$ cat config.mk
export PLATFORM = ihp-sg13g2
export DESIGN_NAME = mux8_rr_arbiter_flat
export DESIGN_NICKNAME = d
export VERILOG_FILES = /design/src/rtl/mux8_rr_arbiter_if.sv /design/src/rtl/mux8_rr_arbiter.sv /design/src/flat_wrapper.sv
export SDC_FILE = /design/constraint.sdc
export NUM_CORES = 1
export LEC_CHECK = 0
export BUFFER_PORTS_ARGS = -buffer_cell sg13g2_buf_2
export CORE_UTILIZATION = 54
export CTS_CLUSTER_DIAMETER = 30
export DETAILED_ROUTE_END_ITERATION = 8
export PLACE_DENSITY = 0.79
export SLEW_MARGIN = 20
export SYNTH_ARGS = -nofsm -noshare
export SYNTH_HDL_FRONTEND = slang
export SYNTH_SLANG_ARGS = --single-unit
$ cat constraint.sdc
create_clock -name clk -period 1.8 [get_ports clk]
set_input_delay 0.27 -clock clk [delete_from_list [all_inputs] [get_ports clk]]
set_output_delay 0.27 -clock clk [all_outputs]
set_load 0.005 [all_outputs]
$ cat src/rtl/mux8_rr_arbiter_if.sv
// ---------------------------------------------------------------------------
// mux8_rr_arbiter_if
// Bundle of the requester, consumer and grant signals around the shared
// mux8 round-robin arbiter.
//   req       : per-requester request bits (req[i] = requester i has a word)
//   d0..d7    : requester data words, WIDTH bits each
//   out_ready : consumer accepts y this cycle when out_valid = 1
//   gnt       : one-hot grant, all-zero when idle
//   S         : mux select = index of the granted requester
//   y         : selected data word (d[S]); only meaningful while out_valid = 1
//   out_valid : y holds a granted word
// The master modport is the environment side (requesters and consumer);
// the slave modport is the arbiter side.
// ---------------------------------------------------------------------------
interface mux8_rr_arbiter_if #(
  parameter int WIDTH = 6
);
  logic [7:0]       req;
  logic [WIDTH-1:0] d0;
  logic [WIDTH-1:0] d1;
  logic [WIDTH-1:0] d2;
  logic [WIDTH-1:0] d3;
  logic [WIDTH-1:0] d4;
  logic [WIDTH-1:0] d5;
  logic [WIDTH-1:0] d6;
  logic [WIDTH-1:0] d7;
  logic             out_ready;
  logic [7:0]       gnt;
  logic [2:0]       S;
  logic [WIDTH-1:0] y;
  logic             out_valid;

  modport master (
    output req, d0, d1, d2, d3, d4, d5, d6, d7, out_ready,
    input  gnt, S, y, out_valid
  );

  modport slave (
    input  req, d0, d1, d2, d3, d4, d5, d6, d7, out_ready,
    output gnt, S, y, out_valid
  );
endinterface

$ cat src/rtl/mux8_rr_arbiter.sv
// ---------------------------------------------------------------------------
// mux8_rr_arbiter
// Round-robin arbiter sharing one 8:1 mux among eight requesters. A winner
// is chosen starting just after the last served index, its grant and mux
// select are registered, and the selected word is offered to a single
// consumer with a valid/ready handshake. The grant is held until the word
// is accepted, or dropped if the granted requester withdraws first.
// Ports:
//   clk   : rising-edge clock
//   reset : asynchronous, active-high reset
//   bus   : mux8_rr_arbiter_if.slave (req, d0..d7, out_ready in;
//           gnt, S, y, out_valid out)
// ---------------------------------------------------------------------------
module mux8_rr_arbiter #(
  parameter int WIDTH = 6
) (
  input  logic               clk,
  input  logic               reset,
  mux8_rr_arbiter_if.slave   bus
);

  typedef enum logic {
    IDLE  = 1'b0,
    GRANT = 1'b1
  } state_t;

  state_t     state_q, state_d;
  logic [7:0] gnt_q,   gnt_d;
  logic [2:0] s_q,     s_d;
  logic [2:0] last_q,  last_d;

  logic [WIDTH-1:0] y_mux;
  logic [3:0]       pick_idle;
  logic [3:0]       pick_xfer;

  // Returns {found, index}. The scan starts at last+1 and ends at last
  // itself, so the most recently served requester has the lowest priority.
  function automatic logic [3:0] rr_pick(input logic [7:0] r,
                                         input logic [2:0] last);
    logic       found;
    logic [2:0] idx;
    logic [2:0] cand;
    found = 1'b0;
    idx   = 3'd0;
    for (int k = 1; k <= 8; k++) begin
      cand = last + 3'(k);
      if (!found && r[cand]) begin
        found = 1'b1;
        idx   = cand;
      end
    end
    return {found, idx};
  endfunction

  // Shared result mux: y follows d[S] at all times, idle included.
  always_comb begin
    y_mux = bus.d0;
    unique case (s_q)
      3'd0: y_mux = bus.d0;
      3'd1: y_mux = bus.d1;
      3'd2: y_mux = bus.d2;
      3'd3: y_mux = bus.d3;
      3'd4: y_mux = bus.d4;
      3'd5: y_mux = bus.d5;
      3'd6: y_mux = bus.d6;
      3'd7: y_mux = bus.d7;
      default: y_mux = bus.d0;
    endcase
  end

  // From IDLE the search is relative to the stored pointer; after a
  // transfer it is relative to the index just served (which becomes last).
  assign pick_idle = rr_pick(bus.req, last_q);
  assign pick_xfer = rr_pick(bus.req, s_q);

  always_comb begin
    state_d = state_q;
    gnt_d   = gnt_q;
    s_d     = s_q;
    last_d  = last_q;
    unique case (state_q)
      IDLE: begin
        if (pick_idle[3]) begin
          state_d = GRANT;
          s_d     = pick_idle[2:0];
          gnt_d   = 8'b1 << pick_idle[2:0];
        end
      end
      GRANT: begin
        if (bus.out_ready) begin
          // Accept wins over a simultaneous withdraw of req[S].
          last_d = s_q;
          if (pick_xfer[3]) begin
            s_d   = pick_xfer[2:0];
            gnt_d = 8'b1 << pick_xfer[2:0];
          end else begin
            state_d = IDLE;
            gnt_d   = 8'h00;
          end
        end else if (!bus.req[s_q]) begin
          // Granted requester withdrew before acceptance: drop the grant
          // without advancing the pointer.
          state_d = IDLE;
          gnt_d   = 8'h00;
        end
      end
      default: begin
        state_d = IDLE;
        gnt_d   = 8'h00;
      end
    endcase
  end

  always_ff @(posedge clk or posedge reset) begin
    if (reset) begin
      state_q <= IDLE;
      gnt_q   <= 8'h00;
      s_q     <= 3'd0;
      last_q  <= 3'd7;
    end else begin
      state_q <= state_d;
      gnt_q   <= gnt_d;
      s_q     <= s_d;
      last_q  <= last_d;
    end
  end

  assign bus.gnt       = gnt_q;
  assign bus.S         = s_q;
  assign bus.y         = y_mux;
  assign bus.out_valid = (state_q == GRANT);

endmodule
$ cat src/flat_wrapper.sv
// flat-port wrapper written by rule: the top's interface ports become plain ports
module mux8_rr_arbiter_flat 
#(
  parameter int WIDTH = 6
)
  (clk, reset, bus_req, bus_d0, bus_d1, bus_d2, bus_d3, bus_d4, bus_d5, bus_d6, bus_d7, bus_out_ready, bus_gnt, bus_S, bus_y, bus_out_valid);
  mux8_rr_arbiter_if #(.WIDTH(WIDTH)) bus_i ();
  input  logic clk;
  input  logic reset;
  input wire logic [$bits(bus_i.req)-1:0] bus_req;
  input wire logic [$bits(bus_i.d0)-1:0] bus_d0;
  input wire logic [$bits(bus_i.d1)-1:0] bus_d1;
  input wire logic [$bits(bus_i.d2)-1:0] bus_d2;
  input wire logic [$bits(bus_i.d3)-1:0] bus_d3;
  input wire logic [$bits(bus_i.d4)-1:0] bus_d4;
  input wire logic [$bits(bus_i.d5)-1:0] bus_d5;
  input wire logic [$bits(bus_i.d6)-1:0] bus_d6;
  input wire logic [$bits(bus_i.d7)-1:0] bus_d7;
  input wire logic [$bits(bus_i.out_ready)-1:0] bus_out_ready;
  output wire logic [$bits(bus_i.gnt)-1:0] bus_gnt;
  output wire logic [$bits(bus_i.S)-1:0] bus_S;
  output wire logic [$bits(bus_i.y)-1:0] bus_y;
  output wire logic [$bits(bus_i.out_valid)-1:0] bus_out_valid;
  assign bus_i.req = bus_req;
  assign bus_i.d0 = bus_d0;
  assign bus_i.d1 = bus_d1;
  assign bus_i.d2 = bus_d2;
  assign bus_i.d3 = bus_d3;
  assign bus_i.d4 = bus_d4;
  assign bus_i.d5 = bus_d5;
  assign bus_i.d6 = bus_d6;
  assign bus_i.d7 = bus_d7;
  assign bus_i.out_ready = bus_out_ready;
  assign bus_gnt = bus_i.gnt;
  assign bus_S = bus_i.S;
  assign bus_y = bus_i.y;
  assign bus_out_valid = bus_i.out_valid;
  mux8_rr_arbiter #(.WIDTH(WIDTH)) u_core (.clk(clk), .reset(reset), .bus(bus_i));
endmodule
$ cat ihp-sg13g2_excerpts/config.mk
# From ihp-sg13g2/config.mk (excerpt)
# The design's config.mk overrides what is set with ?=.
export DONT_USE_CELLS += \
sg13g2_lgcp_1 \
sg13g2_sighold \
sg13g2_slgcp_1 \
sg13g2_dfrbp_2
export CORE_MARGIN ?= 17.5
export PLACE_DENSITY ?= 0.65
export MIN_ROUTING_LAYER    ?= Metal2
export MAX_ROUTING_LAYER    ?= Metal5
$ cat ihp-sg13g2_excerpts/tech.lef
# From ihp-sg13g2/lef/sg13g2_tech.lef (excerpt)
LAYER Metal1
  TYPE ROUTING ;
  DIRECTION HORIZONTAL ;
  PITCH 0.42 ;
  WIDTH 0.16 ;
END Metal1
LAYER Metal2
  TYPE ROUTING ;
  DIRECTION VERTICAL ;
  PITCH 0.48 ;
  WIDTH 0.20 ;
END Metal2
LAYER Metal3
  TYPE ROUTING ;
  DIRECTION HORIZONTAL ;
  PITCH 0.42 ;
  WIDTH 0.20 ;
END Metal3
LAYER Metal4
  TYPE ROUTING ;
  DIRECTION VERTICAL ;
  PITCH 0.48 ;
  WIDTH 0.20 ;
END Metal4
LAYER Metal5
  TYPE ROUTING ;
  DIRECTION HORIZONTAL ;
  PITCH 0.42 ;
  WIDTH 0.20 ;
END Metal5
# From ihp-sg13g2/lef/sg13g2_stdcell.lef (excerpt)
SITE CoreSite
  CLASS CORE ;
  SIZE 0.48 BY 3.78 ;
END CoreSite
$ cat ihp-sg13g2_excerpts/setRC.tcl
# From ihp-sg13g2/setRC.tcl (excerpt)
# Resistance in kohm and capacitance in pF, per um of wire. Final timing uses extracted values instead.
set_layer_rc -layer Metal2 -resistance 2.53519E-03 -capacitance 1.69121E-04
set_layer_rc -layer Metal3 -resistance 1.54329E-03 -capacitance 1.82832E-04
set_layer_rc -layer Metal4 -resistance 6.31424E-04 -capacitance 1.66454E-04
set_layer_rc -layer Metal5 -resistance 6.84051E-04 -capacitance 8.57431E-05
set_wire_rc -signal -resistance 2.07259E-03 -capacitance 1.73072E-04
set_wire_rc -clock -resistance 2.48603E-03 -capacitance 1.44812E-04
$ cat ihp-sg13g2_excerpts/cells.lib
/* Parts of the Liberty data used for synthesis and timing (excerpt, values as in the source). It
   holds, for a selection of cell families, the type with the most total area after synthesis (run
   1). Some cells of the worst setup path after layout (run 1) are included. Some of that path's
   arcs have their delay table, with only the index points near the path's slews and loads.
   Everything else is left out. */
/* ihp-sg13g2/lib/sg13g2_stdcell_typ_1p20V_25C.lib */
library (sg13g2_stdcell_typ_1p20V_25C) {
  delay_model : table_lookup;
  capacitive_load_unit (1,pf);
  leakage_power_unit : "1pW";
  time_unit : "1ns";
  voltage_unit : "1V";
  input_threshold_pct_fall : 50;
  input_threshold_pct_rise : 50;
  nom_temperature : 25;
  nom_voltage : 1.2;
  output_threshold_pct_fall : 50;
  output_threshold_pct_rise : 50;
  slew_lower_threshold_pct_fall : 20;
  slew_lower_threshold_pct_rise : 20;
  slew_upper_threshold_pct_fall : 80;
  slew_upper_threshold_pct_rise : 80;
  operating_conditions (sg13g2_stdcell_typ_1p20V_25C) {
    process : 1;
    temperature : 25;
    voltage : 1.2;
  }
  lu_table_template (TIMING_DELAY_7x7ds1) {
    variable_1 : input_net_transition;
    variable_2 : total_output_net_capacitance;
  }
  cell (sg13g2_a22oi_1) {
    area : 10.8486;
    cell_leakage_power : 138.865;
    pin (Y) {
      direction : "output";
      function : "!((A1*A2)+(B1*B2))";
      max_capacitance : 0.3;
    }
    pin (A1) {
      direction : "input";
      capacitance : 0.00310361;
      rise_capacitance : 0.00308057;
      fall_capacitance : 0.00312665;
    }
    pin (A2) {
      direction : "input";
      capacitance : 0.00309569;
      rise_capacitance : 0.00314706;
      fall_capacitance : 0.00304433;
    }
    pin (B1) {
      direction : "input";
      capacitance : 0.00303787;
      rise_capacitance : 0.00317505;
      fall_capacitance : 0.0029007;
    }
    pin (B2) {
      direction : "input";
      capacitance : 0.00301539;
      rise_capacitance : 0.00307879;
      fall_capacitance : 0.002952;
    }
  }
  cell (sg13g2_and4_1) {
    area : 14.5152;
    pin (X) {
      direction : "output";
      function : "(A*B*C*D)";
      max_capacitance : 0.3;
      timing () {
        related_pin : "D";
        timing_sense : positive_unate;
        timing_type : combinational;
        cell_rise (TIMING_DELAY_7x7ds1) {
          index_1 ("0.174, 0.3294, 0.6408");
          index_2 ("0.001, 0.0234");
          values ( \
            "0.188147, 0.272422", \
            "0.219707, 0.306693", \
            "0.266848, 0.358678" \
          );
        }
      }
    }
    pin (A) {
      direction : "input";
      capacitance : 0.00236977;
      rise_capacitance : 0.0023564;
      fall_capacitance : 0.00238314;
    }
    pin (B) {
      direction : "input";
      capacitance : 0.00249579;
      rise_capacitance : 0.00253026;
      fall_capacitance : 0.00246131;
    }
    pin (C) {
      direction : "input";
      capacitance : 0.00249119;
      rise_capacitance : 0.00253497;
      fall_capacitance : 0.00244741;
    }
    pin (D) {
      direction : "input";
      capacitance : 0.00249915;
      rise_capacitance : 0.00255237;
      fall_capacitance : 0.00244592;
    }
  }
  cell (sg13g2_buf_8) {
    area : 23.5872;
    pin (X) {
      direction : "output";
      function : "A";
      max_capacitance : 2.4;
      timing () {
        related_pin : "A";
        timing_sense : positive_unate;
        timing_type : combinational;
        cell_rise (TIMING_DELAY_7x7ds1) {
          index_1 ("0.0186, 0.0966");
          index_2 ("0.001, 0.1872");
          values ( \
            "0.0558704, 0.128711", \
            "0.0936785, 0.167695" \
          );
        }
      }
    }
    pin (A) {
      direction : "input";
      capacitance : 0.00856578;
      rise_capacitance : 0.00870885;
      fall_capacitance : 0.00842272;
    }
  }
  cell (sg13g2_dfrbpq_1) {
    area : 48.9888;
    cell_leakage_power : 510.516;
    pin (Q) {
      direction : "output";
      function : "IQ";
      max_capacitance : 0.3;
    }
    pin (CLK) {
      direction : "input";
      capacitance : 0.00276968;
      rise_capacitance : 0.00296935;
      fall_capacitance : 0.00253673;
    }
    pin (D) {
      direction : "input";
      capacitance : 0.00141962;
      rise_capacitance : 0.00140953;
      fall_capacitance : 0.00142972;
    }
    pin (RESET_B) {
      direction : "input";
      capacitance : 0.00508666;
      rise_capacitance : 0.00509659;
      fall_capacitance : 0.00507838;
    }
    ff (IQ,IQN) {
      clear : "RESET_B'";
      clocked_on : "CLK";
      next_state : "D";
    }
  }
  cell (sg13g2_dfrbpq_2) {
    area : 50.8032;
    pin (Q) {
      direction : "output";
      function : "IQ";
      max_capacitance : 0.6;
      timing () {
        related_pin : "CLK";
        timing_sense : non_unate;
        timing_type : rising_edge;
        cell_rise (TIMING_DELAY_7x7ds1) {
          index_1 ("0.0186, 0.0966");
          index_2 ("0.001, 0.0468, 0.078");
          values ( \
            "0.167479, 0.239245, 0.282804", \
            "0.205028, 0.276785, 0.320311" \
          );
        }
      }
    }
    pin (CLK) {
      direction : "input";
      capacitance : 0.00277906;
      rise_capacitance : 0.00297907;
      fall_capacitance : 0.00254571;
    }
    pin (D) {
      direction : "input";
      capacitance : 0.00142328;
      rise_capacitance : 0.00141333;
      fall_capacitance : 0.00143324;
    }
    pin (RESET_B) {
      direction : "input";
      capacitance : 0.00513072;
      rise_capacitance : 0.00514108;
      fall_capacitance : 0.00512209;
    }
    ff (IQ,IQN) {
      clear : "RESET_B'";
      clocked_on : "CLK";
      next_state : "D";
    }
  }
  cell (sg13g2_mux4_1) {
    area : 38.1024;
    cell_leakage_power : 464.975;
    pin (X) {
      direction : "output";
      function : "(A0*(!S0*!S1))+(A1*(S0*!S1))+(A2*(!S0*S1))+(A3*(S0*S1))";
      max_capacitance : 0.3;
    }
    pin (A0) {
      direction : "input";
      capacitance : 0.0027824;
      rise_capacitance : 0.00282588;
      fall_capacitance : 0.00273892;
    }
    pin (A1) {
      direction : "input";
      capacitance : 0.00275974;
      rise_capacitance : 0.00280055;
      fall_capacitance : 0.00271894;
    }
    pin (A2) {
      direction : "input";
      capacitance : 0.00278105;
      rise_capacitance : 0.0028228;
      fall_capacitance : 0.0027393;
    }
    pin (A3) {
      direction : "input";
      capacitance : 0.00284281;
      rise_capacitance : 0.00288339;
      fall_capacitance : 0.00280222;
    }
    pin (S0) {
      direction : "input";
      capacitance : 0.00824878;
      rise_capacitance : 0.00983066;
      fall_capacitance : 0.0066669;
    }
    pin (S1) {
      direction : "input";
      capacitance : 0.00501805;
      rise_capacitance : 0.0050733;
      fall_capacitance : 0.0049628;
    }
  }
  cell (sg13g2_nor4_2) {
    area : 21.7728;
    pin (Y) {
      direction : "output";
      function : "!(A+B+C+D)";
      max_capacitance : 0.6;
      timing () {
        related_pin : "A";
        timing_sense : negative_unate;
        timing_type : combinational;
        cell_rise (TIMING_DELAY_7x7ds1) {
          index_1 ("0.0186, 0.0966");
          index_2 ("0.001, 0.0468");
          values ( \
            "0.111204, 0.386114", \
            "0.13666, 0.41212" \
          );
        }
      }
    }
    pin (A) {
      direction : "input";
      capacitance : 0.00575888;
      rise_capacitance : 0.00569235;
      fall_capacitance : 0.0058254;
    }
    pin (B) {
      direction : "input";
      capacitance : 0.00571716;
      rise_capacitance : 0.00569981;
      fall_capacitance : 0.0057345;
    }
    pin (C) {
      direction : "input";
      capacitance : 0.00567206;
      rise_capacitance : 0.00570015;
      fall_capacitance : 0.00564397;
    }
    pin (D) {
      direction : "input";
      capacitance : 0.00553397;
      rise_capacitance : 0.00571868;
      fall_capacitance : 0.00534926;
    }
  }
  cell (sg13g2_o21ai_1) {
    area : 9.072;
    cell_leakage_power : 126.64;
    pin (Y) {
      direction : "output";
      function : "!((A1+A2)*B1)";
      max_capacitance : 0.3;
    }
    pin (A1) {
      direction : "input";
      capacitance : 0.00337155;
      rise_capacitance : 0.00346418;
      fall_capacitance : 0.00327892;
    }
    pin (A2) {
      direction : "input";
      capacitance : 0.0033406;
      rise_capacitance : 0.00352754;
      fall_capacitance : 0.00315366;
    }
    pin (B1) {
      direction : "input";
      capacitance : 0.00320963;
      rise_capacitance : 0.00329962;
      fall_capacitance : 0.00311964;
    }
  }
}
[Yosys cells after proc, flatten, opt, wreduce, memory -nomap -nowiden]
Cells that the tools add are included.
Storage, ports and cells
  register bits after elaboration: 15
  logic and storage cells: 159
  output and inout bits: 18
Cells by class
  muxes and demuxes: 79
  eq/ne operators: 11
  reductions and logical operators: 32
  add/subtract/negate cells: 14
  shift-type cells: 2
  bitwise operators: 1
  magnitude comparators: 16
Operators by type and width (number)
  less-than comparator 3 x 4 -> 1 bit (second input constant): 16
  2-to-1 mux 3 bit: 19
  binary-select mux 1 bit (select 3 bit): 16
  case mux 6 bit (8 select lines): 1
  2-to-1 mux 1 bit: 36
  2-to-1 mux 8 bit: 4
  adder 3 bit (second input constant): 8
  case mux 8 bit (2 select lines): 1
  left shift 1 x 3 -> 8 bit (first input constant): 2
  logical AND 1 bit: 14
  zero test 1 bit: 14
  adder 3 x 2 -> 3 bit (second input constant): 4
  == test 3 bit (second input constant): 4
  adder 3 x 1 -> 3 bit (second input constant): 2
  == test 3 x 2 -> 1 bit (second input constant): 2
  case mux 3 bit (2 select lines): 1
  != test 2 bit (second input constant): 2
  AND reduction 2 bit: 2
  == test 3 x 1 -> 1 bit (second input constant): 1
  zero test 3 bit: 1
  != test 3 bit (second input constant): 1
  AND reduction 3 bit: 1
  != test 2 x 1 -> 1 bit (second input constant): 1
  case mux 1 bit (2 select lines): 1
  NOT 1 bit: 1

[Depth between registers and ports, before layout]
Gate-level depths: netlist (run 1).
  word-level depth: 29
  gate-level depth with buffers: 13
  gate-level depth less buffers: 9

[Worst setup path after synthesis (run 1)]
Ideal clock, no wire load.
  kind: register to register
  from: reg u_core.s_q[0] (netlist: u_core.bus.S[0])
  to: reg u_core.gnt_q[3] (netlist: u_core.bus.gnt[3])
  stages on the path, launching flop included: 13
  path slack: 0.117 ns
  clock period less this slack: 1.683 ns
  arrival: 1.556 ns
  cells stage by stage: dfrbpq_1 > buf_16 > buf_8 > mux4_1 > mux2_2 > nand2b_1 > nor4_2 > nor4_1 > a22oi_1 > buf_4 > and4_1 > a22oi_1 > o21ai_1
On the way
  longest elaborated chain between the ends: 29
  elaborated cells on any way between the ends: 59
  those cells by class: add/sub (7); eq/ne (1); shift (1); mux (35); reduce/logical (15)
Ends and longest elaborated chain
  from (decl): RTL line mux8_rr_arbiter.sv:29  | logic [2:0] s_q, s_d;
  from (signal assigned): RTL line mux8_rr_arbiter.sv:118  | s_q <= 3'd0;
  from (signal assigned): RTL line mux8_rr_arbiter.sv:123  | s_q <= s_d;
  adder 3 x 1 -> 3 bit: RTL line mux8_rr_arbiter.sv:46  | cand = last + 3'(k);
  binary-select mux 1 bit (select 3 bit): RTL line mux8_rr_arbiter.sv:47  | if (!found && r[cand]) begin
  2-to-1 mux 1 bit (implied by the code): RTL line mux8_rr_arbiter.sv:47
  2-to-1 mux 1 bit: RTL line mux8_rr_arbiter.sv:47
  zero test 1 bit: RTL line mux8_rr_arbiter.sv:47
  logical AND 1 bit: RTL line mux8_rr_arbiter.sv:47
  2-to-1 mux 1 bit: RTL line mux8_rr_arbiter.sv:47
  zero test 1 bit: RTL line mux8_rr_arbiter.sv:47
  [13 not listed]
  2-to-1 mux 1 bit: RTL line mux8_rr_arbiter.sv:47
  zero test 1 bit: RTL line mux8_rr_arbiter.sv:47
  logical AND 1 bit: RTL line mux8_rr_arbiter.sv:47
  2-to-1 mux 3 bit: RTL line mux8_rr_arbiter.sv:47
  left shift 1 x 3 -> 8 bit: RTL line mux8_rr_arbiter.sv:95  | gnt_d = 8'b1 << pick_xfer[2:0];
  2-to-1 mux 8 bit: RTL line mux8_rr_arbiter.sv:93  | if (pick_xfer[3]) begin
  2-to-1 mux 8 bit: RTL line mux8_rr_arbiter.sv:90  | if (bus.out_ready) begin
  case mux 8 bit (2 select lines): RTL line mux8_rr_arbiter.sv:81  | unique case (state_q)
  to (signal assigned): RTL line mux8_rr_arbiter.sv:122  | gnt_q <= gnt_d;
  to (decl): RTL line mux8_rr_arbiter.sv:28  | logic [7:0] gnt_q, gnt_d;
Several ways; a longest one is shown, not always the timed one. The select of a mux whose other input is x is not followed.
A chain may end at the register's enable or synchronous reset.

[Worst setup path in the final report (run 1)]
Same ends and word-level chain as after synthesis.

[Cells and area after synthesis (run 1), for the excerpt's cell types]
Instances and area
  mux4_1: number 26, area of all instances 990.7 um2
  dfrbpq_1: number 15, area of all instances 734.8 um2
  o21ai_1: number 34, area of all instances 308.4 um2
  a22oi_1: number 27, area of all instances 292.9 um2
  buf_8: number 5, area of all instances 117.9 um2
  nor4_2: number 3, area of all instances 65.3 um2
  and4_1: number 3, area of all instances 43.5 um2
  types not in the excerpt (30): number 242, area of all instances 2516.6 um2
  all cells: number 355, area of all instances 5070.2 um2

[Cell delays on the worst setup path of the routed design (run 1)]
Extracted parasitics: loads include the wires, and delays are computed at the effective capacitance, not at the whole load.
Start of the path
  kind: register to register
  launch clock arrival: 0.1795 ns
Arc by arc
  dfrbpq_2: pins CLK->Q, edge in and out rise->rise, wire delay to the input 0.0000 ns, input slew 0.0347 ns, load 0.0315 pF, arc delay 0.2225 ns, output arrival 0.4020 ns
  buf_8: pins A->X, edge in and out rise->rise, wire delay to the input 0.0009 ns, input slew 0.0748 ns, load 0.0591 pF, arc delay 0.1059 ns, output arrival 0.5088 ns
  mux4_1: pins S0->X, edge in and out rise->fall, wire delay to the input 0.0005 ns, input slew 0.0430 ns, load 0.0120 pF, arc delay 0.2469 ns, output arrival 0.7562 ns
  mux2_2: pins A0->X, edge in and out fall->fall, wire delay to the input 0.0001 ns, input slew 0.0651 ns, load 0.0310 pF, arc delay 0.1946 ns, output arrival 0.9509 ns
  nand2b_1: pins A_N->Y, edge in and out fall->fall, wire delay to the input 0.0007 ns, input slew 0.0804 ns, load 0.0124 pF, arc delay 0.1372 ns, output arrival 1.0888 ns
  nor4_2: pins A->Y, edge in and out fall->rise, wire delay to the input 0.0003 ns, input slew 0.0885 ns, load 0.0168 pF, arc delay 0.2286 ns, output arrival 1.3177 ns
  nor4_2: pins C->Y, edge in and out rise->fall, wire delay to the input 0.0003 ns, input slew 0.1973 ns, load 0.0040 pF, arc delay 0.0820 ns, output arrival 1.4001 ns
  a22oi_1: pins B2->Y, edge in and out fall->rise, wire delay to the input 0.0000 ns, input slew 0.0524 ns, load 0.0182 pF, arc delay 0.1653 ns, output arrival 1.5654 ns
  and4_1: pins D->X, edge in and out rise->rise, wire delay to the input 0.0003 ns, input slew 0.1906 ns, load 0.0104 pF, arc delay 0.2268 ns, output arrival 1.7925 ns
  a22oi_1: pins B2->Y, edge in and out rise->fall, wire delay to the input 0.0001 ns, input slew 0.0668 ns, load 0.0056 pF, arc delay 0.0718 ns, output arrival 1.8644 ns
  o21ai_1: pins B1->Y, edge in and out fall->rise, wire delay to the input 0.0001 ns, input slew 0.0642 ns, load 0.0040 pF, arc delay 0.0519 ns, output arrival 1.9164 ns
At the end point
  arrival: 1.9165 ns
  required time: 1.8458 ns
  path slack: -0.0707 ns

==> results.ini, run 1 <==
[global_route]
grt_max_degree = 9
grt.overflow.total = 0
grt_pass1_vias = 3305
grt_usage_pct = 10.2
grt_pass1_wl_um = 20700
antenna_found_initial = 0

[sta]
rsz0062_at_grt = true
setup_viol = 11
hold_viol_final = 0
clock_skew_ns = 0.00217
drv_fanout = 0
timing.final.ws_setup_ns = -0.0707
worst_pin_slew_ns = 0.363
max-slew-margin-rel_pct = 85.5
fin_crit_ns = 1.87
max_freq_mhz = 535
slew_viol_final = 0
period_share_pct = 104

[floorplanning]
initial_core_util_pct = 55.6
die_area_um2 = 17400
chipHeight_um = 132
num_rows = 25
nWellTaps = 0
die_w_um = 132
core_um2 = 9120
ioPinCount = 77

[worst_setup_path]
timing.rr.start = u_core.bus.S[0]
crit_path_end_kind = flip-flop
cp.required_ns = 1.85
worstSetupPathType = reg2reg
crit_fanout = 8
cp.arrival_ns = 1.92
cp-start-kind = flip-flop
critPathLaunch = u_core.bus.S[0]

[synth]
syn-num-nets = 414
synth_simple_gate_area_share_pct = 23.3
syn_area_per_cell_um2 = 14.3
synth_top_area_share_pct = 19.5
yosysMostFrequentCell = o21ai_1
ys_seq_elements = 15
synth_comb_area_leader = multiplexers
muxShareOfSynthArea_pct = 29.3
synth_ff_type = dfrbpq_1
synth_commonest_cells = o21ai_1 (34), a22oi_1 (27), mux4_1 (26)
synth_compound_area_share_pct = 21.6
seq_area_frac_synth_pct = 14.5
synthTopCellsByArea = mux4_1 (20%), dfrbpq_1 (14%), mux2_1 (8.9%), o21ai_1 (6.1%), a22oi_1 (5.8%)
synth.cell_area_um2 = 5070
syn_inst = 355
synth_xor_xnor_area_share_pct = 0.286
yosysTopAreaCell = mux4_1
synthDistinctLibCells = 37
ys_warn_count = 1

[detailed_routing]
viasPerCell = 6.77
drtIter0Drc = 326
dr.pass1.iters = 5
wl_um = 14100
antenna_left = 0
wl_per_cell_um = 26.5
drcViolationCount = 0
num_vias = 3601

[flow_run]
cap_violations = 0

[layout]
fin_util_pct = 73.3
fillCellCount = 435
syn2layout_area_growth_pct = 31.8
design_area_um2 = 6680
nNetsFinal = 592
drive_gt1_share_pct = 28.2
n_antenna_cell = 0

[cts]
htree_levels = 2
cts_buffer_depth = 2
clk_latency_ns = 0.18
clock-sinks = 15
clk_pin_slew_worst_paths_ns = 0.03
hold_buffers = 0
root_buffer = buf_4
cts-buffers-inserted = 5
cts_tree = done

[hold_path]
worstHoldStart = u_core.bus.gnt[7]
worstHoldPathType = reg2reg

[placement]
post-dp-hpwl_um = 11000
port_buffers = 76
place_congestion = 0.601
postPlaceCellArea_um2 = 6280

[run_status]
violations = negative setup slack
status = finished, violations left

[pwr]
leakage_nw = 202
irDropWorstVdd_mv = 9.14
p_per_area_nw_per_um2 = 809

flip-flops by register name, indices dropped and copies added, names as in the netlist:
signal / cells
u_core.bus.out_valid: 1
u_core.bus.gnt: 8
u_core.last_q: 3
u_core.bus.S: 3
path summary, 6_finish.rpt:
path | slack (ns) | depth (start not counted) | end
hold / removal | 0.32 | 2 | u_core.bus.gnt[7]
setup reg to reg | -0.07 | 10 | u_core.bus.gnt[3]
setup / recovery | -0.07 | 10 | u_core.bus.gnt[3]
min in group asynchronous | 0.48 | 2 | u_core.bus.S[1]
hold reg to reg | 0.32 | 2 | u_core.bus.gnt[7]
max in group asynchronous | 1.05 | 3 | u_core.bus.gnt[0]
area by class of cell:
cell class	instances	area [um2]	share of cell area, %
clock buffers	5	72.6	1.09
clock inverters	1	5.44	0.0815
inverters	16	90.7	1.36
multi-input cells	287	3870	58.0
flip-flops and latches	15	742	11.1
repair buffers	208	1900	28.4
worst max-delay path, stage by stage (launching register included):
cell and delay [ns]:
dfrbpq_2 0.22, buf_8 0.11, mux4_1 0.25, mux2_2 0.19, nand2b_1 0.14, nor4_2 0.23
nor4_2 0.08, a22oi_1 0.17, and4_1 0.23, a22oi_1 0.07, o21ai_1 0.05
cells in the final DEF (no fill, tap or decap), types with 9 or more instances in the layout:
cell type	n
mux4_1	26
inv_1	15
mux2_1	22
nand2b_1	9
buf_8	11
buf_2	95
dfrbpq_1	11
o21ai_1	34
nor2b_1	14
a22oi_1	27
buf_4	10
buf_1	97
a21o_1	12
nand2_1	23
a21oi_1	19
nor2_1	23
through the flow:
step,TNS (ns),power (W),instances,worst slack (ns),hold slack (ns)
2_1_floorplan,0,0.00368,355,0.117,0.303
3_3_place_gp,-0.0941,0.00460,499,-0.0224,0.311
3_5_place_dp,-0.523,0.00472,499,-0.0878,0.315
4_1_cts,0,0.00496,509,0.000569,0.324
5_1_grt,-1.48,0.00576,532,-0.188,0.354
6_report,-0.491,0.00540,532,-0.0707,0.322
layer usage:
layer / wire length, um / global-route usage, %
Metal5: 19 / 0
Metal4: 1290 / 0.108
Metal3: 5740 / 14.7
Metal2: 7080 / 27.5
cells by family (layout without fill, tap and decap cells):
family                    count (synthesis)  after routing
and+or+nand+nor                         127            127
xor gates and xnor gates                  1              1
muxes                                    53             53
DFF                                      15             15
AOI/OAI and AO/OA                       106            106
buffers and inverters                    53            230
report_power, final:
group | switching, W | internal [W] | total [W]
Sequential | 0.0000945 | 0.000642 | 0.000737
Clock | 0.0000729 | 0.000103 | 0.000176
Combinational | 0.00223 | 0.00226 | 0.00449
Total | 0.00239 | 0.00301 | 0.00540
timing repair:
action	4_1_cts	5_1_grt
setup buffers	4	23
setup endpoints to repair	9	12
pin swaps	3	27
resized for setup	5	29
Note: power is estimated with default switching activity, not from simulation.
==> run 2: changes to the inputs <==
ABC_CLOCK_PERIOD_IN_PS = 1800   (was unset)
CORE_UTILIZATION = 25   (was 54)
PLACE_DENSITY = unset   (was 0.79)
==> run 2 against run 1 <==
  * The run now ends clean
  * Global-route usage down 4.0 points
  * Maximum frequency up 5.0%
  * Clock power up 75%
  * Critical path type unchanged
==> results.ini, run 2 (synthesis results as in run 1) <==
[layout]
largest_reg_flops = 8  ; unchanged
fin_util_pct = 34.4  ; was 73.3%
syn2layout_area_growth_pct = 34.8  ; was 31.8%
mostFrequentLayoutCells = buf_1 (100), buf_2 (94), o21ai_1 (34), a22oi_1 (27), mux4_1 (26)  ; was buf_1 (97), buf_2 (95), o21ai_1 (34), a22oi_1 (27), mux4_1 (26)
nNetsFinal = 597  ; was 592
drive_gt1_share_pct = 29.6  ; was 28.2%
n_antenna_cell = 0  ; unchanged
register_area_um2 = 744  ; was 742 um2
multi_input_area_um2 = 3900  ; was 3870 um2
fillCellCount = 1334  ; was 435
layout.cells.most_common = buf_1  ; unchanged

[detailed_routing]
drtIter0Drc = 201  ; was 326
drcViolationCount = 0  ; unchanged
antenna_left = 0  ; unchanged
dr.pass1.iters = 4  ; was 5
wl_um = 14600  ; was 14,100 um
wl_per_cell_um = 27.2  ; was 26.5 um
num_vias = 3470  ; was 3,601
viasPerCell = 6.46  ; was 6.77

[cts]
clk_latency_ns = 0.14  ; was 0.18 ns
clk_pin_slew_worst_paths_ns = 0.02  ; was 0.03 ns
htree_levels = 2  ; unchanged
hold_buffers = 0  ; unchanged
cts_tree = done  ; unchanged
clock-sinks = 15  ; unchanged
root_buffer = buf_8  ; was buf_4
cts_buffer_depth = 2  ; unchanged
cts-buffers-inserted = 5  ; unchanged

[placement]
dp_slack_ns = -0.194  ; was -0.0878 ns
port_buffers = 76  ; unchanged
post-dp-hpwl_um = 12000  ; was 11,000 um
place_congestion = 0.602  ; was 0.601

[flow_run]
cap_violations = 0  ; unchanged

[floorplanning]
core_um2 = 19900  ; was 9120 um2
die_w_um = 177  ; was 132 um
num_rows = 37  ; was 25
initial_core_util_pct = 25.5  ; was 55.6%
chipHeight_um = 177  ; was 132 um
die_area_um2 = 31500  ; was 17,400 um2
nWellTaps = 0  ; unchanged
ioPinCount = 77  ; unchanged

[sta]
slew_viol_final = 0  ; unchanged
max-slew-margin-rel_pct = 88.6  ; was 85.5%
worst_pin_slew_ns = 0.285  ; was 0.363 ns
max_freq_mhz = 561  ; was 535 MHz
rsz0062_at_grt = true  ; unchanged
timing.final.ws_setup_ns = 0.0178  ; was -0.0707 ns
hold_viol_final = 0  ; unchanged
drv_fanout = 0  ; unchanged
setup_viol = 0  ; was 11
clock_skew_ns = 0.00294  ; was 0.00217 ns
period_share_pct = 99.0  ; was 104%
fin_crit_ns = 1.78  ; was 1.87 ns

[pwr]
p_per_area_nw_per_um2 = 823  ; was 809 nW/um2
p_switching_w = 0.00240  ; was 0.00239 W
p_seq_share_pct = 12.9  ; was 13.6%
p_int_w = 0.00322  ; was 0.00301 W
clock_power_share_pct = 5.5  ; was 3.3%
irDropWorstVdd_mv = 5.36  ; was 9.14 mV
p_sw_share_pct = 42.7  ; was 44.3%
leakage_nw = 855  ; was 202 nW
p_comb_share_pct = 81.6  ; was 83.1%
fin_total_pwr_w = 0.00562  ; was 0.00540 W

[global_route]
grt.overflow.total = 0  ; unchanged
grt_pass1_wl_um = 22600  ; was 20,700 um
antenna_found_initial = 0  ; unchanged
grt_usage_pct = 6.20  ; was 10.2%
grt_pass1_vias = 3538  ; was 3,305
grt_max_degree = 9  ; unchanged

[worst_setup_path]
cp_slowest_cell = dfrbpq_2  ; was mux4_1
worstSetupPathType = reg2reg  ; unchanged
timing.rr.end = u_core.bus.gnt[6]  ; was u_core.bus.gnt[3]
crit_fanout = 8  ; unchanged
cp.arrival_ns = 1.79  ; was 1.92 ns
cp_slowest_stage_delay_ns = 0.21  ; was 0.25 ns
rrSetupSlack_ns = 0.02  ; was -0.07 ns
cp.required_ns = 1.81  ; was 1.85 ns
worstPathCellList = buf_8, mux2_1, mux2_1, or2_2, buf_1, nor4_2, a22oi_1, a21oi_2, nor2b_2, a22oi_1, o21ai_1  ; was buf_8, mux4_1, mux2_2, nand2b_1, nor4_2, nor4_2, a22oi_1, and4_1, a22oi_1, o21ai_1
crit_path_end_kind = flip-flop  ; unchanged
cp.buffers_inverters = 2  ; was 1
critPathTopFamily = simple AND/OR/NAND/NOR gates  ; unchanged
r2r_cells = 11  ; was 10
cp-start-kind = flip-flop  ; unchanged
timing.rr.start = u_core.bus.S[0]  ; unchanged

[hold_path]
worstHoldPathType = reg2reg  ; unchanged
worstHoldStart = u_core.bus.gnt[5]  ; was u_core.bus.gnt[7]
min_path_cells = 2  ; unchanged
min_delay_worst_endpoint = u_core.bus.gnt[5]  ; was u_core.bus.gnt[7]

[run_status]
status = completed  ; was finished, violations left

run 2: cell count changes in the layout (fill, tap and decap cells not counted), moves of 2 or more:
cell	before	now
a21oi_1	19	17
a21oi_2	7	9
buf_1	97	100
buf_4	10	5
buf_8	11	19
nand2_1	23	21
nand2_2	0	2
run 2: cell type report:
cell class                      instances  share of cell area [%]
Multi-Input combinational cell        287                    57.0
Timing Repair Buffer                  213                    29.0
Sequential cell                        15                    10.9
Clock buffer                            5                    1.73
Inverter                               16                    1.33
Clock inverter                          1                  0.0796
run 2: how the worst max path moves through the flow:
stage          slack [ns]        startpoint  depth (start not counted)                end
2_1_floorplan        0.12   u_core.bus.S[0]                         12  u_core.bus.gnt[3]
3_3_place_gp        -0.08        bus_req[6]                         12  u_core.bus.gnt[4]
3_5_place_dp        -0.19  u_core.last_q[2]                         12  u_core.bus.gnt[6]
4_1_cts             0.003   u_core.bus.S[0]                         13  u_core.bus.gnt[0]
5_1_grt             -0.08   u_core.bus.S[0]                         12  u_core.bus.gnt[7]
6_report             0.02   u_core.bus.S[0]                         11  u_core.bus.gnt[6]
run 2: worst min-delay path, stage by stage (launching register included):
cell and delay, ns:
dfrbpq_1 0.17, a22oi_1 0.06, o21ai_1 0.05
run 2: metrics by stage:
step                      std cells  hold slack [ns]  TNS (ns)  cell area [um2]
after global routing            537            0.355    -0.674             6830
after global placement          518            0.328    -0.374             6380
after floorplan                 355            0.303         0             5070
after detailed placement        519            0.323     -1.58             6390
after CTS                       527            0.329         0             6590
final                           537            0.319         0             6830
run 2: repair_timing:
item                                    in CTS  in global routing
gates resized for setup                     12                 38
endpoints found under the setup margin      14                 12
pin swaps                                    6                 27
setup buffers                                2                 10
run 2: power groups by stage:
| stage | Combinational, W | Clock (W) | Sequential, W |
|---|---|---|---|
| finish | 0.00459 | 0.000308 | 0.000728 |
| global route | 0.00499 | 0.000326 | 0.000741 |
| CTS | 0.00427 | 0.000311 | 0.000720 |
| detailed placement | 0.00417 | 0 | 0.000725 |
| global placement | 0.00408 | 0 | 0.000725 |
| floorplan | 0.00300 | 0 | 0.000678 |
run 2: metal layers:
metal	track usage (%)	wire length, um	part of all wire [%]	vias up
Metal3	9.33	6230	43	166
Metal1	-	-	-	1743
Metal2	15.8	7520	51	1559
Metal5	0	12	0.082	-
Metal4	0.417	848	5.8	2
==> run 3: changes to the inputs <==
ABC_AREA = 1   (was unset)
==> run 3 against run 2 <==
  * Sequential cell count did not move
  * Global-route usage fell by 0.43 points
  * Critical path type unchanged
  * Synthesized cell count rose by 7.6%
  * Core utilization fell by 0.17 points
  * Final cell count rose by 1.3%
  * Non-clock buffer count fell by 46
  * Via count fell by 11%
  * Cell area fell by 21%
  * The flow now finishes with violations (negative setup slack)
==> results.ini, run 3 <==
[sta]
rsz0062_at_grt = true  ; unchanged
timing.final.ws_setup_ns = -0.0672  ; was 0.0178 ns
fin_crit_ns = 1.87  ; was 1.78 ns
setup_viol = 9  ; was 0
hold_viol_final = 0  ; unchanged
max-slew-margin-rel_pct = 87.1  ; was 88.6%
whs_ns = 0.320  ; was 0.319 ns
slew_viol_final = 0  ; unchanged
period_share_pct = 104  ; was 99.0%
clock_skew_ns = 0.00186  ; was 0.00294 ns
drv_fanout = 0  ; unchanged
max_freq_mhz = 536  ; was 561 MHz
worst_pin_slew_ns = 0.323  ; was 0.285 ns

[detailed_routing]
drcViolationCount = 0  ; unchanged
wl_per_cell_um = 21.6  ; was 27.2 um
maxUsedRoutingLayer = Metal4  ; was Metal5
antenna_left = 0  ; unchanged
wl_um = 11800  ; was 14,600 um
dr.pass1.iters = 5  ; was 4
wl_metal2_um = 6600  ; was 7520 um
dr_wl_metal3_um = 4530  ; was 6230 um
drtIter0Drc = 204  ; was 201
viasPerCell = 5.67  ; was 6.46
num_vias = 3082  ; was 3,470
wl_metal4_um = 615  ; was 848 um

[global_route]
grt.overflow.total = 0  ; unchanged
grt_max_degree = 9  ; unchanged
grt_usage_pct = 5.77  ; was 6.20%
grt_pass1_vias = 2907  ; was 3,538
grt_pass1_wl_um = 17900  ; was 22,600 um
antenna_found_initial = 0  ; unchanged

[layout]
nNetsFinal = 604  ; was 597
fin_util_pct = 34.2  ; was 34.4%
n_antenna_cell = 0  ; unchanged
fillCellCount = 1124  ; was 1,334
register_area_um2 = 742  ; was 744 um2
stdcell_count = 544  ; was 537
multi_input_area_um2 = 2980  ; was 3900 um2
drive_gt1_share_pct = 27.9  ; was 29.6%
design_area_um2 = 5430  ; was 6830 um2
layout.cells.most_common = nand2_1  ; was buf_1
largest_reg_flops = 8  ; unchanged
mostFrequentLayoutCells = nand2_1 (94), buf_2 (84), buf_1 (79), nand3_1 (56)  ; was buf_1 (100), buf_2 (94), o21ai_1 (34), a22oi_1 (27), mux4_1 (26)
syn2layout_area_growth_pct = 32.9  ; was 34.8%

[synth]
synth_ff_type = dfrbpq_1  ; unchanged
syn_area_per_cell_um2 = 10.7  ; was 14.3 um2
seq_area_frac_synth_pct = 18.0  ; was 14.5%
synthDistinctLibCells = 31  ; was 37
synth_top_area_share_pct = 18.5  ; was 19.5%
synthTopCellsByArea = nand2_1 (18%), dfrbpq_1 (18%), nand3_1 (12%), a22oi_1 (6.6%), nand2_2 (4.5%)  ; was mux4_1 (20%), dfrbpq_1 (14%), mux2_1 (8.9%), o21ai_1 (6.1%), a22oi_1 (5.8%)
ys_seq_elements = 15  ; unchanged
yosysMostFrequentCell = nand2_1  ; was o21ai_1
synth.cell_area_um2 = 4090  ; was 5070 um2
ys_warn_count = 1  ; unchanged
yosysTopAreaCell = nand2_1  ; was mux4_1
synth_commonest_cells = nand2_1 (104), nand3_1 (56), inv_1 (27)  ; was o21ai_1 (34), a22oi_1 (27), mux4_1 (26)
syn-num-nets = 441  ; was 414
syn_inst = 382  ; was 355

[placement]
post-dp-hpwl_um = 9800  ; was 12,000 um
port_buffers = 76  ; unchanged
place_congestion = 0.573  ; was 0.602
place_inst = 517  ; was 519
postPlaceCellArea_um2 = 5060  ; was 6390 um2

[cts]
cts-buffers-inserted = 5  ; unchanged
root_buffer = buf_4  ; was buf_8
clk_latency_ns = 0.18  ; was 0.14 ns
hold_buffers = 0  ; unchanged
cts_buffer_depth = 2  ; unchanged
clock-sinks = 15  ; unchanged
clk_pin_slew_worst_paths_ns = 0.03  ; was 0.02 ns
htree_levels = 2  ; unchanged
cts_tree = done  ; unchanged

[floorplanning]
die_area_um2 = 26500  ; was 31,500 um2
num_rows = 33  ; was 37
initial_core_util_pct = 25.8  ; was 25.5%
chipHeight_um = 163  ; was 177 um
die_w_um = 163  ; was 177 um
ioPinCount = 77  ; unchanged
nWellTaps = 0  ; unchanged
core_um2 = 15900  ; was 19,900 um2

[hold_path]
worstHoldPathType = reg2reg  ; unchanged
worstHoldStart = u_core.bus.gnt[3]  ; was u_core.bus.gnt[5]

[worst_setup_path]
timing.rr.start = u_core.bus.S[0]  ; unchanged
cp.required_ns = 1.86  ; was 1.81 ns
cp-start-kind = flip-flop  ; unchanged
cp_slowest_stage_delay_ns = 0.22  ; was 0.21 ns
worstSetupPathType = reg2reg  ; unchanged
cp.arrival_ns = 1.93  ; was 1.79 ns
worstPathCellList = buf_8, inv_2, o21ai_1, nand2_1, nand3_1, nand2_2, nor2_2, buf_2, nand3_1, nor2b_1, nand2_1, nand2_2, nor2_2, nand3_1, nand2_2, buf_1, nand3_1, nand3_1  ; was buf_8, mux2_1, mux2_1, or2_2, buf_1, nor4_2, a22oi_1, a21oi_2, nor2b_2, a22oi_1, o21ai_1
critPathLaunch = u_core.bus.S[0]  ; unchanged
crit_fanout = 8  ; unchanged
cp_common_cell = nand3_1
crit_path_end_kind = flip-flop  ; unchanged
cp_slowest_cell = dfrbpq_2  ; unchanged

[flow_run]
cap_violations = 0  ; unchanged

[run_status]
status = finished, violations left  ; was completed
violations = negative setup slack

==> run 3: cell count changes in the layout (fill, tap and decap cells not counted), moves of 21 or more <==
cell and change:
nand2_2 +25, nand3_1 +51, buf_1 -21, o21ai_1 -23, mux4_1 -26, nand2_1 +73
==> run 3: cell families (layout without fill, tap and decap cells) <==
family / Yosys count / in the layout / synth area share, %
AND/OR/NAND/NOR: 270 / 270 / 57.0
multiplexers: 1 / 1 / 0.444
buffers and inverters: 44 / 206 / 10.9
flip-flops: 15 / 15 / 18.0
AO/OA/AOI/OAI: 45 / 45 / 11.2
XOR/XNOR: 7 / 7 / 2.49
==> run 3: final cells by class <==
cell class | instances | area share, %
Sequential cell | 15 | 13.7
Clock buffer | 5 | 1.34
Multi-Input combinational cell | 323 | 54.9
Clock inverter | 1 | 0.100
Inverter | 33 | 3.81
Timing Repair Buffer | 167 | 26.2
==> run 3: path summary, 6_finish.rpt <==
kind | endpoint | slack (ns) | cells after the start
min in group asynchronous | u_core.bus.S[1] | 0.45 | 2
setup reg to reg | u_core.bus.gnt[2] | -0.07 | 18
hold / removal | u_core.bus.gnt[3] | 0.32 | 2
setup / recovery | u_core.bus.gnt[2] | -0.07 | 18
max in group asynchronous | u_core.bus.gnt[4] | 1.04 | 3
hold reg to reg | u_core.bus.gnt[3] | 0.32 | 2
==> run 3: metal layers <==
layer	vias up	track usage, %
Metal5	-	0
Metal4	0	0.277
Metal3	116	8.31
Metal2	1353	15.3
Metal1	1613	-
==> run 3: critical path: cells and delay by family, from the launching register on <==
family                 cells  cell delay, ns
AND/OR/NAND/NOR           13            1.05
flip-flops                 1            0.22
AO/OA/AOI/OAI              1            0.13
buffers and inverters      4            0.36
==> run 3: repair_timing <==
action | in CTS | in global routing
hold endpoints to repair | 0 | 0
gates resized for setup | 12 | 23
setup buffers | 4 | 18
pin swaps | 8 | 23
endpoints found under the setup margin | 11 | 12
==> run 3: per-stage QoR <==
step                setup TNS (ns)  worst slack [ns]
floorplan                        0             0.217
global placement                 0            0.0140
detailed placement          -0.660           -0.0752
CTS                              0           0.00137
global route                 -2.06            -0.229
finish                      -0.379           -0.0672
Power of run 3 is left out: the tool's default activity adds up to more than one toggle a clock period on the data nets, which glitch-free logic cannot reach.
